===== src/rtl/cmd_phys_gen.sv =====
// rtl/cmd_phys_gen.sv - SD CMD-line PHY: command serialiser, response deserialiser, CRC7
// Define CMD_CRC7_EN to generate CRC7 on transmit and check it on receive.
module cmd_phys_gen #(
  parameter int CMD_W     = 40,
  parameter int SHORT_LEN = 48,
  parameter int LONG_LEN  = 136,
  parameter int TMO_W     = 16
) (
  input  logic                sd_clock,
  input  logic                reset,
  input  logic                strobe_in,
  input  logic                ack_in,
  input  logic                idle_in,
  input  logic [CMD_W-1:0]    cmd_to_send,
  input  logic [1:0]          resp_type,
  input  logic                timeout_enable,
  input  logic [TMO_W-1:0]    timeout_cycles,
  output logic                ack_out,
  output logic                strobe_out,
  output logic [LONG_LEN-1:0] response,
  output logic                cmd_timeout,
  output logic                crc_error,
  output logic                busy,
  output logic                cmd_out,
  output logic                cmd_oe,
  input  logic                cmd_in
);
  localparam int FRAME_W = CMD_W + 8;
  localparam int CNT_W   = $clog2(FRAME_W + LONG_LEN + 1);
  localparam logic [CNT_W-1:0] FRAME_END  = CNT_W'(FRAME_W);
  localparam logic [CNT_W-1:0] SHORT_LAST = CNT_W'(SHORT_LEN - 1);
  localparam logic [CNT_W-1:0] LONG_LAST  = CNT_W'(LONG_LEN - 1);

  typedef enum logic [2:0] {S_IDLE, S_SEND, S_TURN, S_WAIT, S_RECV, S_TOUT, S_DONE} state_t;
  state_t state;

  logic [FRAME_W-1:0]  tx_frame;
  logic [FRAME_W-1:0]  tx_shift;
  logic [6:0]          tx_crc;
  logic [LONG_LEN-2:0] rx_shift;
  logic [LONG_LEN-1:0] rx_next;
  logic                rx_bad;
  logic [CNT_W-1:0]    cnt;
  logic [TMO_W-1:0]    wait_cnt;
  logic [TMO_W-1:0]    tmo_limit;
  logic [1:0]          rtype;

  // CRC7 (x^7+x^3+1) over data[hi:lo], MSB first
  function automatic logic [6:0] crc7(input logic [LONG_LEN-1:0] data, input int hi, input int lo);
    logic [6:0] c;
    logic       fb;
    c = '0;
    for (int i = LONG_LEN - 1; i >= 0; i--) begin
      if (i <= hi && i >= lo) begin
        fb = data[i] ^ c[6];
        c  = {c[5:0], 1'b0} ^ (fb ? 7'h09 : 7'h00);
      end
    end
    return c;
  endfunction

`ifdef CMD_CRC7_EN
  assign tx_crc = crc7(LONG_LEN'(cmd_to_send), CMD_W - 1, 0);
`else
  assign tx_crc = 7'h00;
`endif

  assign tx_frame = {cmd_to_send, tx_crc, 1'b1};
  assign rx_next  = {rx_shift, cmd_in};
  assign busy     = (state != S_IDLE);

  always_comb begin
    rx_bad = ~rx_next[0];
`ifdef CMD_CRC7_EN
    if (rtype == 2'b01)
      rx_bad = rx_bad | (crc7(rx_next, SHORT_LEN - 1, 8) != rx_next[7:1]);
    else if (rtype == 2'b10)
      rx_bad = rx_bad | (crc7(rx_next, LONG_LEN - 9, 8) != rx_next[7:1]);
`endif
  end

  always_ff @(posedge sd_clock or negedge reset) begin
    if (!reset) begin
      state       <= S_IDLE;
      ack_out     <= 1'b0;
      strobe_out  <= 1'b0;
      response    <= '0;
      cmd_timeout <= 1'b0;
      crc_error   <= 1'b0;
      cmd_out     <= 1'b1;
      cmd_oe      <= 1'b0;
      tx_shift    <= '0;
      rx_shift    <= '0;
      cnt         <= '0;
      wait_cnt    <= '0;
      tmo_limit   <= '0;
      rtype       <= 2'b00;
    end else begin
      ack_out <= 1'b0;
      if (idle_in) begin
        state       <= S_IDLE;
        cmd_oe      <= 1'b0;
        cmd_out     <= 1'b1;
        strobe_out  <= 1'b0;
        cmd_timeout <= 1'b0;
        crc_error   <= 1'b0;
      end else begin
        case (state)
          S_IDLE: if (strobe_in) begin
            // first frame bit goes on the line together with ack_out
            rtype       <= resp_type;
            tmo_limit   <= timeout_cycles;
            tx_shift    <= tx_frame << 1;
            cmd_out     <= tx_frame[FRAME_W-1];
            cmd_oe      <= 1'b1;
            cnt         <= CNT_W'(1);
            ack_out     <= 1'b1;
            cmd_timeout <= 1'b0;
            crc_error   <= 1'b0;
            state       <= S_SEND;
          end
          S_SEND: if (cnt != FRAME_END) begin
            cmd_out  <= tx_shift[FRAME_W-1];
            tx_shift <= tx_shift << 1;
            cnt      <= cnt + 1'b1;
          end else begin
            cmd_oe  <= 1'b0;
            cmd_out <= 1'b1;
            cnt     <= '0;
            if (rtype == 2'b00) begin
              response   <= '0;
              strobe_out <= 1'b1;
              state      <= S_DONE;
            end else begin
              state <= S_TURN;
            end
          end
          S_TURN: if (cnt != '0) begin
            cnt      <= '0;
            wait_cnt <= '0;
            state    <= S_WAIT;
          end else begin
            cnt <= cnt + 1'b1;
          end
          S_WAIT: if (!cmd_in) begin
            rx_shift <= '0;
            cnt      <= CNT_W'(1);
            state    <= S_RECV;
          end else if (timeout_enable && wait_cnt == tmo_limit) begin
            cmd_timeout <= 1'b1;
            state       <= S_TOUT;
          end else begin
            wait_cnt <= wait_cnt + 1'b1;
          end
          S_RECV: begin
            rx_shift <= rx_next[LONG_LEN-2:0];
            cnt      <= cnt + 1'b1;
            if (cnt == ((rtype == 2'b10) ? LONG_LAST : SHORT_LAST)) begin
              response   <= rx_next;
              crc_error  <= rx_bad;
              strobe_out <= 1'b1;
              state      <= S_DONE;
            end
          end
          S_TOUT: begin
            response   <= '0;
            strobe_out <= 1'b1;
            state      <= S_DONE;
          end
          S_DONE: if (ack_in) begin
            strobe_out <= 1'b0;
            state      <= S_IDLE;
          end
          default: state <= S_IDLE;
        endcase
      end
    end
  end
endmodule


===== config.mk =====
export PLATFORM = asap7
export DESIGN_NAME = cmd_phys_gen
export DESIGN_NICKNAME = d
export VERILOG_FILES = /design/src/rtl/cmd_phys_gen.sv
export SDC_FILE = /design/constraint.sdc
export NUM_CORES = 1
export LEC_CHECK = 0
export ABC_AREA = 1
export BUFFER_PORTS_ARGS = -buffer_cell BUFx4_ASAP7_75t_R
export CAP_MARGIN = 40
export CORE_ASPECT_RATIO = 1.4
export CORE_UTILIZATION = 45
export CORNER = TC
export CTS_BUF_LIST = BUFx4_ASAP7_75t_R BUFx8_ASAP7_75t_R
export DETAILED_ROUTE_END_ITERATION = 16
export MAX_ROUTING_LAYER = M5
export PLACE_DENSITY = 0.65
export SKIP_CTS_REPAIR_TIMING = 1
export SYNTH_ARGS = -nofsm -noshare
export SYNTH_HDL_FRONTEND = slang
export SYNTH_SLANG_ARGS = --single-unit

===== constraint.sdc =====
# times in ps, capacitances in fF
create_clock -name sd_clock -period 408 [get_ports sd_clock]
set_input_delay 20.4 -clock sd_clock [delete_from_list [all_inputs] [get_ports sd_clock]]
set_output_delay 20.4 -clock sd_clock [all_outputs]
set_load 1 [all_outputs]

==> run summary, run 1 <==
The startpoint identified for the worst hold timing path is cmd_to_send[39]. After detailed routing, the number of vias per cell comes to 6.51. The sink of the worst hold path is cmd_out$_DFFE_PN1P_. The flow ran to the end, and the final reports show no timing, DRC or antenna violations. The class of the worst hold path was input port to flop.

The final layout contains 2612 nets. The run gives 3 as the maximum clock insertion buffer count. The total overflow left after global routing is 0. For the utilization after layout, the log shows 0.557. The initial detailed-routing violation count is 435, and the leakage component of the power is 235 nW.

The die is 30.8 um tall. The share of flip-flops with an asynchronous set or reset after synthesis came out at 1.00. OpenSTA, run right after detailed placement, puts the worst setup slack at 36.2 ps. The total area inside the core boundary comes to 587 um^2. The relative area change from synthesis to final layout is 22.7%, and the number of detailed-routing iterations run before antenna repair is 3. The H-tree generated during clock tree synthesis spans 2 levels. The netlist uses 31 different library cells.

The die covers 696 um^2. For the synthesis warning total, the log shows 1. The routed layout has 18.1k vias. The run gives 0 as the final max-slew violation count. The worst-path maximum fanout came out at 65.

Clock skew on the completed layout was measured at 6.51 ps. The critical path startpoint category is a flop. A synthesized cell averages 0.142 um^2. The number of CTS-inserted buffers came out at 43. The most used flip-flop cell after synthesis is DFFASRHQNx1. The total track usage was 0.115; the routed wire length was 5.21 mm. Measured along the x axis, the die boundary spans 22.6 um. Start-to-end type of the worst setup path: flop to flop.

Once detail routing completed, the nets flagged for antenna violations numbered 0. The post-detailed-route wirelength per cell came out at 1.87 um. The largest vdd supply drop came out at 4.86 mV. The buffer cell driving the clock tree root was BUFx8. The weighted congestion at the end of routability-driven global placement is 0.607, and the final critical delay including setup and external delays is 394 ps. The worst path setup slack after routing was 13.8 ps; the minimum hold slack was 2.72 ps.

The data required time of the critical path is 468 ps, and the clock-pin slew on the worst setup and hold paths is 14 ps. The number of cells on the worst reg-to-reg path is 9. The number of global-route vias before repair came out at 16.5k. The floorplan has 106 rows. For this run, the top clock speed supported by timing is 2540 MHz. The normalized max-slew margin came out at 0.314. Setup violations remaining at the end of the flow were counted as 0. Entering global routing, the biggest net connects 147 pins. The flip-flop and latch count after synthesis came out at 369. The antenna cell count is 0, and the first-pass GRT wire length is 8.28 mm.

For the portion of the post-synthesis area used by sequential elements, the log shows 0.524. After synthesis, the cell types taking the most area are DFFASRHQNx1 52%, AO21x1 8.3%, AOI21x1 6.4%. For the worst setup path, the data arrival time is 454 ps. The number of cells on the worst hold path was 5.

For this design, the sink count on the clock tree is 369. The tools report the setup TNS as 0 ps. In this run the cell area measured after placement is 305 um^2. Setup repair after global routing left no endpoint under its margin. The worst setup path is captured at a flop. The final hold violation count is 0, and the minimum setup slack among reg-to-reg paths is 14 ps. The tools report the count of max-cap constraint violations as 0. Summed over all instances, the cell type with the most area after synthesis is DFFASRHQNx1. Area share of the largest cell type after synthesis: 0.524. Count of input and output buffers: 207. The post-route fraction of the period consumed by the critical path was 0.966. The later-pin clock latency in the skew report came out at 87 ps.

The number of top-level pins came out at 208. The proportion of layout cells with a drive suffix above 1 came out at 0.252. Detailed placement finished with a half-perimeter wire length of 3.41 mm.

Counting every instance in the synthesized netlist gives 1875. Cell area after layout: 327 um^2. The end of the worst register-to-register path was response[20]$_DFFE_PN0P_.

TritonCTS built the clock tree. The initial cell density of the core is 0.454, and the post-route DRC violation count is 0. The synthesized netlist occupies a cell area of 267 um^2.

Fill cells in the final layout number 3126. The startpoint of the most critical register-to-register path was state[2]$_DFFE_PN0P_. The transition time of the tightest slew-check pin is 220 ps, and the power density over cell area is 13000 nW/um^2.
## worst max-delay path by stage
stage	start	to	slack (ps)	depth (start not counted)
after global routing	state[2]$_DFFE_PN0P_	response[20]$_DFFE_PN0P_	1	9
final	state[2]$_DFFE_PN0P_	response[20]$_DFFE_PN0P_	14	9
after CTS	state[2]$_DFFE_PN0P_	response[20]$_DFFE_PN0P_	31	9
after global placement	state[2]$_DFFE_PN0P_	response[21]$_DFFE_PN0P_	41	9
after detailed placement	state[2]$_DFFE_PN0P_	response[20]$_DFFE_PN0P_	36	9
after floorplan	state[2]$_DFFE_PN0P_	response[41]$_DFFE_PN0P_	65	10
## through the flow
stage | instances | power (mW)
after floorplan | 2243 | 2.83
after global placement | 2566 | 3.36
after detailed placement | 2566 | 3.38
after CTS | 2635 | 4.23
after global routing | 2783 | 4.43
final | 2783 | 4.26
## cells in the mapped netlist (all sizes together), types with 4 or more instances
cell,n
BUF,130
NOR3,5
XOR2,12
INV,351
OAI22,4
AO21,253
AOI22,10
DFFASRHQN,369
AO32,7
XNOR2,12
NAND3,10
NOR2,137
OR3,11
AOI21,146
AND2,10
AND3,151
OAI21,50
OA21,141
NAND2,59
## where the power goes
group / internal (mW) / switching [mW] / total, mW
sequential: 1.33 / 0.293 / 1.62
clock: 0.482 / 0.370 / 0.852
combinational: 0.912 / 0.874 / 1.79
## worst max-delay path, cell delays in order (launching register included)
cell and delay (ps):
DFFASRHQNx1 84, INVx2 29, NOR2x2 25, NAND2x2 21, AOI21x1 15, OR3x1 33, NOR2x1 33, INVx5 14
BUFx6f 32, AOI21x1 31
## flip-flops by register name, summed over array words and instances, names as in the netlist
register     count
response       136
tmo_limit       16
wait_cnt        16
state            3
cnt              8
rtype            2
strobe_out       1
rx_shift       135
tx_shift        47
ack_out          1
cmd_timeout      1
crc_error        1
cmd_out          1
cmd_oe           1
## final cells by class
class / instances / area, um^2 / area share
tap: 212 / 6.18 / 0.0189
clock buffer: 65 / 10.3 / 0.0314
timing repair buffer: 389 / 37.0 / 0.113
clock inverter: 4 / 0.569 / 0.00174
sequential: 369 / 140 / 0.427
tie: 369 / 16.1 / 0.0493
multi-input combinational: 1024 / 102 / 0.311
inverter: 351 / 15.5 / 0.0474
## routing by layer
| metal | up-vias | wire [um] | global-route usage |
|---|---|---|---|
| M1 | 6966 | - | - |
| M2 | 10199 | 1950 | 0.200 |
| M3 | 792 | 2720 | 0.189 |
| M4 | 158 | 394 | 0.0235 |
| M5 | 0 | 144 | 0.0183 |
| M6 | 0 | 0 | - |
| M7 | - | 0 | - |
## cell usage in the layout, fill, tap and decap left out, types with 136 or more instances in the layout
master,n
NOR2x1,136
BUFx2,145
TIEHIx1,369
AOI21x1,146
DFFASRHQNx1,369
BUFx4,221
INVx1,345
AND3x1,151
OA21x2,141
AO21x1,252
## cells by family (layout without fill, tap and decap cells)
| kind of cell | Yosys count | after routing | share of synthesized area |
|---|---|---|---|
| other cells | 1 | 369 | 0.000164 |
| simple gates | 386 | 386 | 0.131 |
| buf+inv | 481 | 809 | 0.0943 |
| flops | 369 | 369 | 0.524 |
| xor+xnor | 24 | 24 | 0.0144 |
| compound gates | 614 | 614 | 0.235 |
No activity file was read; power rests on OpenSTA's default activity.
==> inputs of run 2 (changes only) <==
Settings changed: RECOVER_POWER from default to 25.
==> run 2 against run 1 <==
Net effect:
- register-to-register slack barely moved
- hold slack worse by 0.14 ps
- final area fell by 0.21%
- non-clock buffer count is the same
- combinational power barely moved
- largest cell class unchanged
- clock-buffer cell count unchanged
- the flow now finishes with violations (max-slew violations)
- clock skew grew 0.052 ps
==> run summary, run 2 (same netlist as run 1, synthesis figures left out) <==
In the routed design, unresolved DRC markers number 0. The number of buffers and inverters on the critical path is 3. The run gives 1.54 mW as the switching power summed over all nets. Adding up every negative setup slack in the final design gives 0 ps. The tool flagged a number of max-cap violations equal to 0.

Using the TritonRoute via totals, the vias-per-cell ratio works out to 6.51. In the final design database the tool counted 2612 nets. The register with the most flip-flops in the layout has 136 of them. The tools report the clock network fraction of total power as 0.200. The worst register-to-register path begins at state[2]$_DFFE_PN0P_. Minimum setup slack among reg-to-reg paths: 14 ps.

Once detailed placement completed, the half-perimeter wirelength came to 3.41 mm. Width of the chip: 22.6 um. After filler insertion, the fill cell instance count of the layout stands at 3124.

Between clock sinks in the finished design, the worst skew comes to 6.57 ps. The final hold violation count is 0, and the M2 layer wirelength in the final routing is 1.94 mm. The relative area change from synthesis to final layout is 22.5%, and the standard cell core area is 587 um^2. The number of global-route vias before repair was 16.5k; the post-detailed-route wirelength per cell was 1.88 um. Setup repair after global routing left no endpoint under its margin. The clock-pin slew on the worst setup and hold paths is 14 ps, and the proportion of layout cells with a drive suffix above 1 is 0.252. At the pin with the least slew margin, the transition time is 469 ps. The worst register-to-register path ends at response[20]$_DFFE_PN0P_.

The later pin in the worst-skew pair is clocked with a latency of 87 ps. The first detailed-routing pass ran for 3 iterations. The logs give 234 nW for the leakage component of the power and 2540 MHz for the fmax. For this block, the initial DRC count from the detailed router was 462. The flow ran to the end, but the final reports show violations. TritonCTS built the clock tree. The worst hold path passes through 5 cells. The number of top-level pins is 208.

Broken down by cell family, the worst path's largest delay share belongs to simple AND/OR/NAND/NOR gates. Entering global routing, the biggest net connects 147 pins. In the detailed route, the total length drawn on M3 is 2.74 mm.

The post-route fraction of the period consumed by the critical path was 0.967. The min-delay analysis places its worst path in the category input port to flop. The buffer cell driving the clock tree root was BUFx8. The cell-internal power was 2.72 mW; the routed wire length was 5.22 mm. The combinational power share was 0.420.

For this design, the slowest cell found on the critical path is DFFASRHQNx1. The tools report the kind of end point of the critical path as a flop. Across all layers, the routed design uses 18.1k vias. The logs give 0.607 for the weighted congestion at the end of routability-driven global placement and 3 for the maximum clock insertion buffer count.

The tools report the share of total power in sequential cells as 0.380. The H-tree was split into 2 levels. The switching power share of the total was 0.361; the number of CTS-inserted buffers was 43. The final max-slew violation count is 93, and the data required time of the critical path is 468 ps. The peak per-stage delay on the critical path is 84 ps. The count of nets left with antenna violations once routing finished came out at 0.

For hold timing, the worst endpoint is cmd_out$_DFFE_PN1P_. The final critical delay including setup and external delays came out at 394 ps. The normalized max-slew margin was -0.465. The worst setup path is of the flop to flop kind.

The floorplan has 106 rows. Traced cell by cell, the critical path runs through INVx2, NOR2x2, NAND2x2, AOI21x1, OR3x1, NOR2x1, INVx5, BUFx6f, AOI21x1. Setup violations remaining at the end of the flow were counted as 0. The multi-input combinational cells in the finished layout cover a total of 102 um^2. The tools report the origin of the worst min-delay path as cmd_to_send[39].

The total overflow reported by the global router was 0. The largest registers in the layout are response: 136 flops, rx_shift: 135 flops, tx_shift: 47 flops. The total track usage is 0.115. Power density over cell area: 13000 nW/um^2. The critical path startpoint category is a flop. The count of input and output buffers is 207, and the first-pass GRT wire length is 8.28 mm. The tools report the length of routed M4 wiring as 391 um. The most numerous cell type found on the critical path is AOI21x1. The register with the most flip-flops in the final layout is response. Measured in cells, the most critical reg-to-reg path has a length of 9. Height of the chip: 30.8 um. Data on the critical path arrives at its endpoint at 454 ps. The logs give 0.454 for the initial cell density of the core and 4.86 mV for the largest vdd supply drop. The run gives 0 as the antenna cell count.

For the utilization after layout, the log shows 0.556. Leaving out fill and tap cells, the most frequent cells in the layout are 369 x DFFASRHQNx1, 369 x TIEHIx1, 345 x INVx1, 252 x AO21x1, 221 x BUFx4. Along the worst path, the maximum fanout reaches 65. The logs give 369 for the clock sink total and 696 um^2 for the overall die area. In the final layout, flip-flops and latches occupy 140 um^2. The checks that failed: max-slew violations.
[run 2: changes by cell type in the layout (fill, tap and decap cells not counted)]
cell and delta:
BUFx8 -1, BUFx10 -1, BUFx6f -1, BUFx3 -2
BUFx2 +6, BUFx24 -1
[run 2: layout make-up]
type | count | share of cell area
Tie cell | 369 | 0.0494
Clock buffer | 65 | 0.0315
Timing Repair Buffer | 389 | 0.111
Sequential cell | 369 | 0.428
Tap cell | 212 | 0.0189
Clock inverter | 4 | 0.00174
Inverter | 351 | 0.0475
Multi-Input combinational cell | 1024 | 0.311
[run 2: worst max-delay path by stage]
stage	startpoint	end	slack, ps	depth (start not counted)
after floorplan	state[2]$_DFFE_PN0P_	response[41]$_DFFE_PN0P_	65	10
after global routing	state[2]$_DFFE_PN0P_	response[20]$_DFFE_PN0P_	1	9
after detailed placement	state[2]$_DFFE_PN0P_	response[20]$_DFFE_PN0P_	36	9
final	state[2]$_DFFE_PN0P_	response[20]$_DFFE_PN0P_	14	9
after CTS	state[2]$_DFFE_PN0P_	response[20]$_DFFE_PN0P_	31	9
after global placement	state[2]$_DFFE_PN0P_	response[21]$_DFFE_PN0P_	41	9
[run 2: power by group through the flow]
stage	clock (mW)	combinational (mW)	sequential, mW
4_1_cts	0.867	1.74	1.62
3_5_place_dp	0	1.74	1.64
5_1_grt	0.902	1.89	1.64
2_1_floorplan	0	1.26	1.57
3_3_place_gp	0	1.72	1.64
6_report	0.852	1.79	1.62
[run 2: stage by stage]
step           cell area [um^2]  cells  total power, mW  hold slack [ps]  setup slack, ps
3_3_place_gp                305   2566             3.36             37.9             40.8
5_1_grt                     327   2783             4.43            0.947             1.41
3_5_place_dp                305   2566             3.38             31.1             36.2
4_1_cts                     316   2635             4.23            -66.6             31.2
6_report                    327   2783             4.26             2.58             13.6
2_1_floorplan               283   2243             2.83            -6.27             65.1
[run 2: per-layer routing]
metal / vias up / part of all wire / track usage
M7: - / 0 / -
M6: 0 / 0 / -
M5: 0 / 0.028 / 0.0183
M4: 156 / 0.075 / 0.0235
M3: 791 / 0.52 / 0.189
M2: 10207 / 0.37 / 0.200
M1: 6966 / - / -
[run 2: worst reg2reg max path, stage delays in order, from the launching register on]
cell and delay, ps:
DFFASRHQNx1 84, INVx2 30, NOR2x2 26, NAND2x2 21, AOI21x1 16, OR3x1 33, NOR2x1 33, INVx5 15
BUFx6f 33, AOI21x1 78
==> inputs of run 3 (changes only) <==
Settings changed: ABC_AREA 1 to default, CORE_UTILIZATION 45 to 55, PLACE_DENSITY 0.65 to 0.77.
==> run 3 against run 2 <==
Net effect:
- the run still ends with max-slew violations unresolved
- area after synthesis is 9.7% lower
- clock skew is 0.80 ps lower
- critical path depth is 1 lower
- power is 12% higher
- non-clock buffer count is 28 lower
- largest cell class unchanged
==> run summary, run 3 <==
The flow ran to the end, but the final reports show violations. The final reports fail on max-slew violations. The area share of the largest cell type after synthesis came out at 0.581. In this run the worst hold path is classified as input port to flop.

The logs give -0.521 for the normalized max-slew margin and 4.77 mW for the total power. In the post-synthesis netlist, the cell with the most instances is DFFASRHQNx1. The worst register-to-register path has a setup slack of 6 ps. The cell area that synthesis handed to floorplanning was 241 um^2. For the data required time of the critical path, the log shows 466 ps.

In this run the static leakage power is 212 nW. Once detail routing completed, the nets flagged for antenna violations numbered 0. The tree built by TritonCTS fans out to 369 sinks. The largest vdd supply drop is 4.32 mV. Once layout is complete, the cells apart from fillers number 2295.

The tools report the number of CTS-inserted buffers as 41. The sink of the worst hold path is tx_shift[45]$_DFFE_PN0P_. The die is 26.8 um tall.

The fmax was 2490 MHz. The sequential cells in the finished layout cover a total of 140 um^2. The worst-path maximum fanout came out at 68. Most congested layer reported by global routing: M2. The portion of the post-synthesis area used by sequential elements was 0.581. The power density over cell area is 15900 nW/um^2, and the later-pin clock latency in the skew report is 84 ps. More flip-flops sit in one register than any other, and that register is response. In the synthesized netlist the dominant register cell turns out to be DFFASRHQNx1.

The number of different library cells used by synthesis comes to 33. The count of filler cells inserted in the layout came out at 2051. Count of max-cap constraint violations: 0. The routed wire length is 4.67 mm, and the transition time of the tightest slew-check pin is 487 ps. The endpoint identified for the worst register-to-register timing path is response[8]$_DFFE_PN0P_. The minimum hold slack is 3.28 ps, and the initial detailed-routing violation count is 545. Ranked by total cell area, the synthesized netlist is headed by DFFASRHQNx1 58%, OAI22x1 8.4%, OAI21x1 7.5%.

By startpoint and endpoint, the worst setup path is classified as flop to flop. The floorplan step defined a die boundary enclosing 527 um^2. The total overflow reported by the global router was 0; the flip-flop count of the largest register, all copies and words added was 136.

For the initial cell density of the core, the log shows 0.555. The M2 usage in global routing was 0.242. In this run, placement finished with an instance count of 2104.

The repair_antennas step left the layout with diodes totalling 0. The final max-slew violation count was 112; the synthesis warning total was 1. Port buffering added 207 buffers. The utilization after layout is 0.691, and the number of cells on the worst hold path is 5. The clock arrives with 5.77 ps of skew. A synthesized cell averages 0.169 um^2.

The largest registers in the layout are response: 136 flops, rx_shift: 135 flops, tx_shift: 47 flops. The startpoint identified for the worst hold timing path is cmd_to_send[36]. Counting along the longest clock path gives a buffer depth of 3. The data arrival time at the worst-slack endpoint was 461 ps; the width of the chip was 19.7 um. Of all cell types, the one taking the most synthesized area is DFFASRHQNx1.

In the synthesized netlist, the cells that appear most often are 369 x DFFASRHQNx1, 176 x INVx1, 162 x OR3x1, 155 x OAI21x1, 139 x OAI22x1. The worst setup path is captured at a flop. The congestion estimate from routability-driven global placement came to 0.606. The total track usage came out at 0.132. The proportion of layout cells with a drive suffix above 1 is 0.243, and the number of placement rows is 91. Relative to the synthesized area, the layout overhead comes to 24.5%. The largest net degree at the start of global routing is 137. The first detailed-routing pass ran for 4 iterations. The run gives 2 as the CTS H-tree depth.

The startpoint of the most critical register-to-register path was cnt[7]$_DFFE_PN0P_. The run gives 0.0276 as the M4 usage. The cell sitting at the root of the clock tree is a BUFx8. In the final layout, the multi-input gates occupy 85.0 um^2.

Pin placement for this block handled 208 I/O pins. In the layout the commonest cells are 369 x DFFASRHQNx1, 369 x TIEHIx1, 213 x BUFx4, 175 x INVx1, 162 x OR3x1. Fraction of M3 tracks used by global routing: 0.208. TritonCTS built the clock tree. The worst path in the final design needs a cycle of 402 ps, including I/O delays and setup. The tools report the critical path startpoint category as a flop.

Counting cells, the worst reg-to-reg path comes to 8. Setup violations remaining at the end of the flow were counted as 0. The run gives 14.3k as the number of global-route vias before repair.

The flip-flop and latch count after synthesis is 369, and the post-route fraction of the period consumed by the critical path is 0.986. After detailed routing, the average wire length per cell comes to 2.04 um. The number of vias per cell after detailed routing is 7.06, and the post-route DRC violation count is 0. The final hold violation count came out at 0.

The share of flip-flops with an asynchronous set or reset after synthesis came out at 1.00. The logs give 16.2k for the total vias in the final route and 434 um^2 for the standard cell core area. After legalization and detailed placement, the total HPWL measured 2.95 mm. The run gives 7.21 mm as the first-pass GRT wire length. Synthesis handed over a netlist of 1427 instances. After the last flow step, the layout net total stands at 2151.

The clock-pin slew on the worst setup and hold paths is 16 ps.
run 3: worst max-delay path by stage:
| stage | endpoint | cells after the start | from | slack, ps |
|---|---|---|---|---|
| global route | response[8]$_DFFE_PN0P_ | 8 | cnt[7]$_DFFE_PN0P_ | -2 |
| finish | response[8]$_DFFE_PN0P_ | 8 | cnt[7]$_DFFE_PN0P_ | 6 |
| global placement | response[68]$_DFFE_PN0P_ | 8 | cnt[7]$_DFFE_PN0P_ | 43 |
| floorplan | response[51]$_DFFE_PN0P_ | 10 | cnt[7]$_DFFE_PN0P_ | 51 |
| detailed placement | response[81]$_DFFE_PN0P_ | 8 | state[1]$_DFFE_PN0P_ | 41 |
| CTS | response[81]$_DFFE_PN0P_ | 8 | state[1]$_DFFE_PN0P_ | 39 |
run 3: where the power goes:
part	internal [mW]	total, mW	leakage [nW]	switching (mW)
registers	1.74	2.26	60.5	0.527
logic	0.872	1.64	137	0.772
clock network	0.497	0.864	14.6	0.367
run 3: logic make-up (layout without fill, tap and decap cells):
kind of cell / after synthesis / after routing / synth area share
flip-flops: 369 / 369 / 0.581
AND/OR/NAND/NOR: 302 / 302 / 0.112
buffers and inverters: 289 / 607 / 0.0668
XOR/XNOR: 12 / 12 / 0.00799
other: 1 / 369 / 0.000182
AO/OA/AOI/OAI: 454 / 454 / 0.232
run 3: cell type report:
type                       instances  share of cell area
sequential                       369               0.466
tie                              369              0.0538
multi-input combinational        768               0.283
timing repair buffer             361               0.117
inverter                         176              0.0257
tap                              182              0.0177
clock inverter                     7             0.00151
clock buffer                      63              0.0350
run 3: per-stage QoR:
step	setup slack (ps)	TNS (ps)	instance area (um^2)
after global routing	-1.72	-10.5	300
after detailed placement	41.2	0	280
after CTS	39.1	0	291
after global placement	42.5	0	280
after floorplan	51.2	0	257
final	5.70	0	300
run 3: routing by layer:
metal	wire length [um]	vias up
M1	-	5852
M6	0	0
M2	1630	9214
M7	0	-
M3	2430	1014
M4	485	131
M5	124	0
run 3: critical path: stages, from the launching register on:
cell         delay (ps)
DFFASRHQNx1          72
INVx2                17
AND5x1               40
AO21x1               22
AOI21x1              18
OR5x1                75
BUFx24               43
OR3x1                47
OAI21x1              10
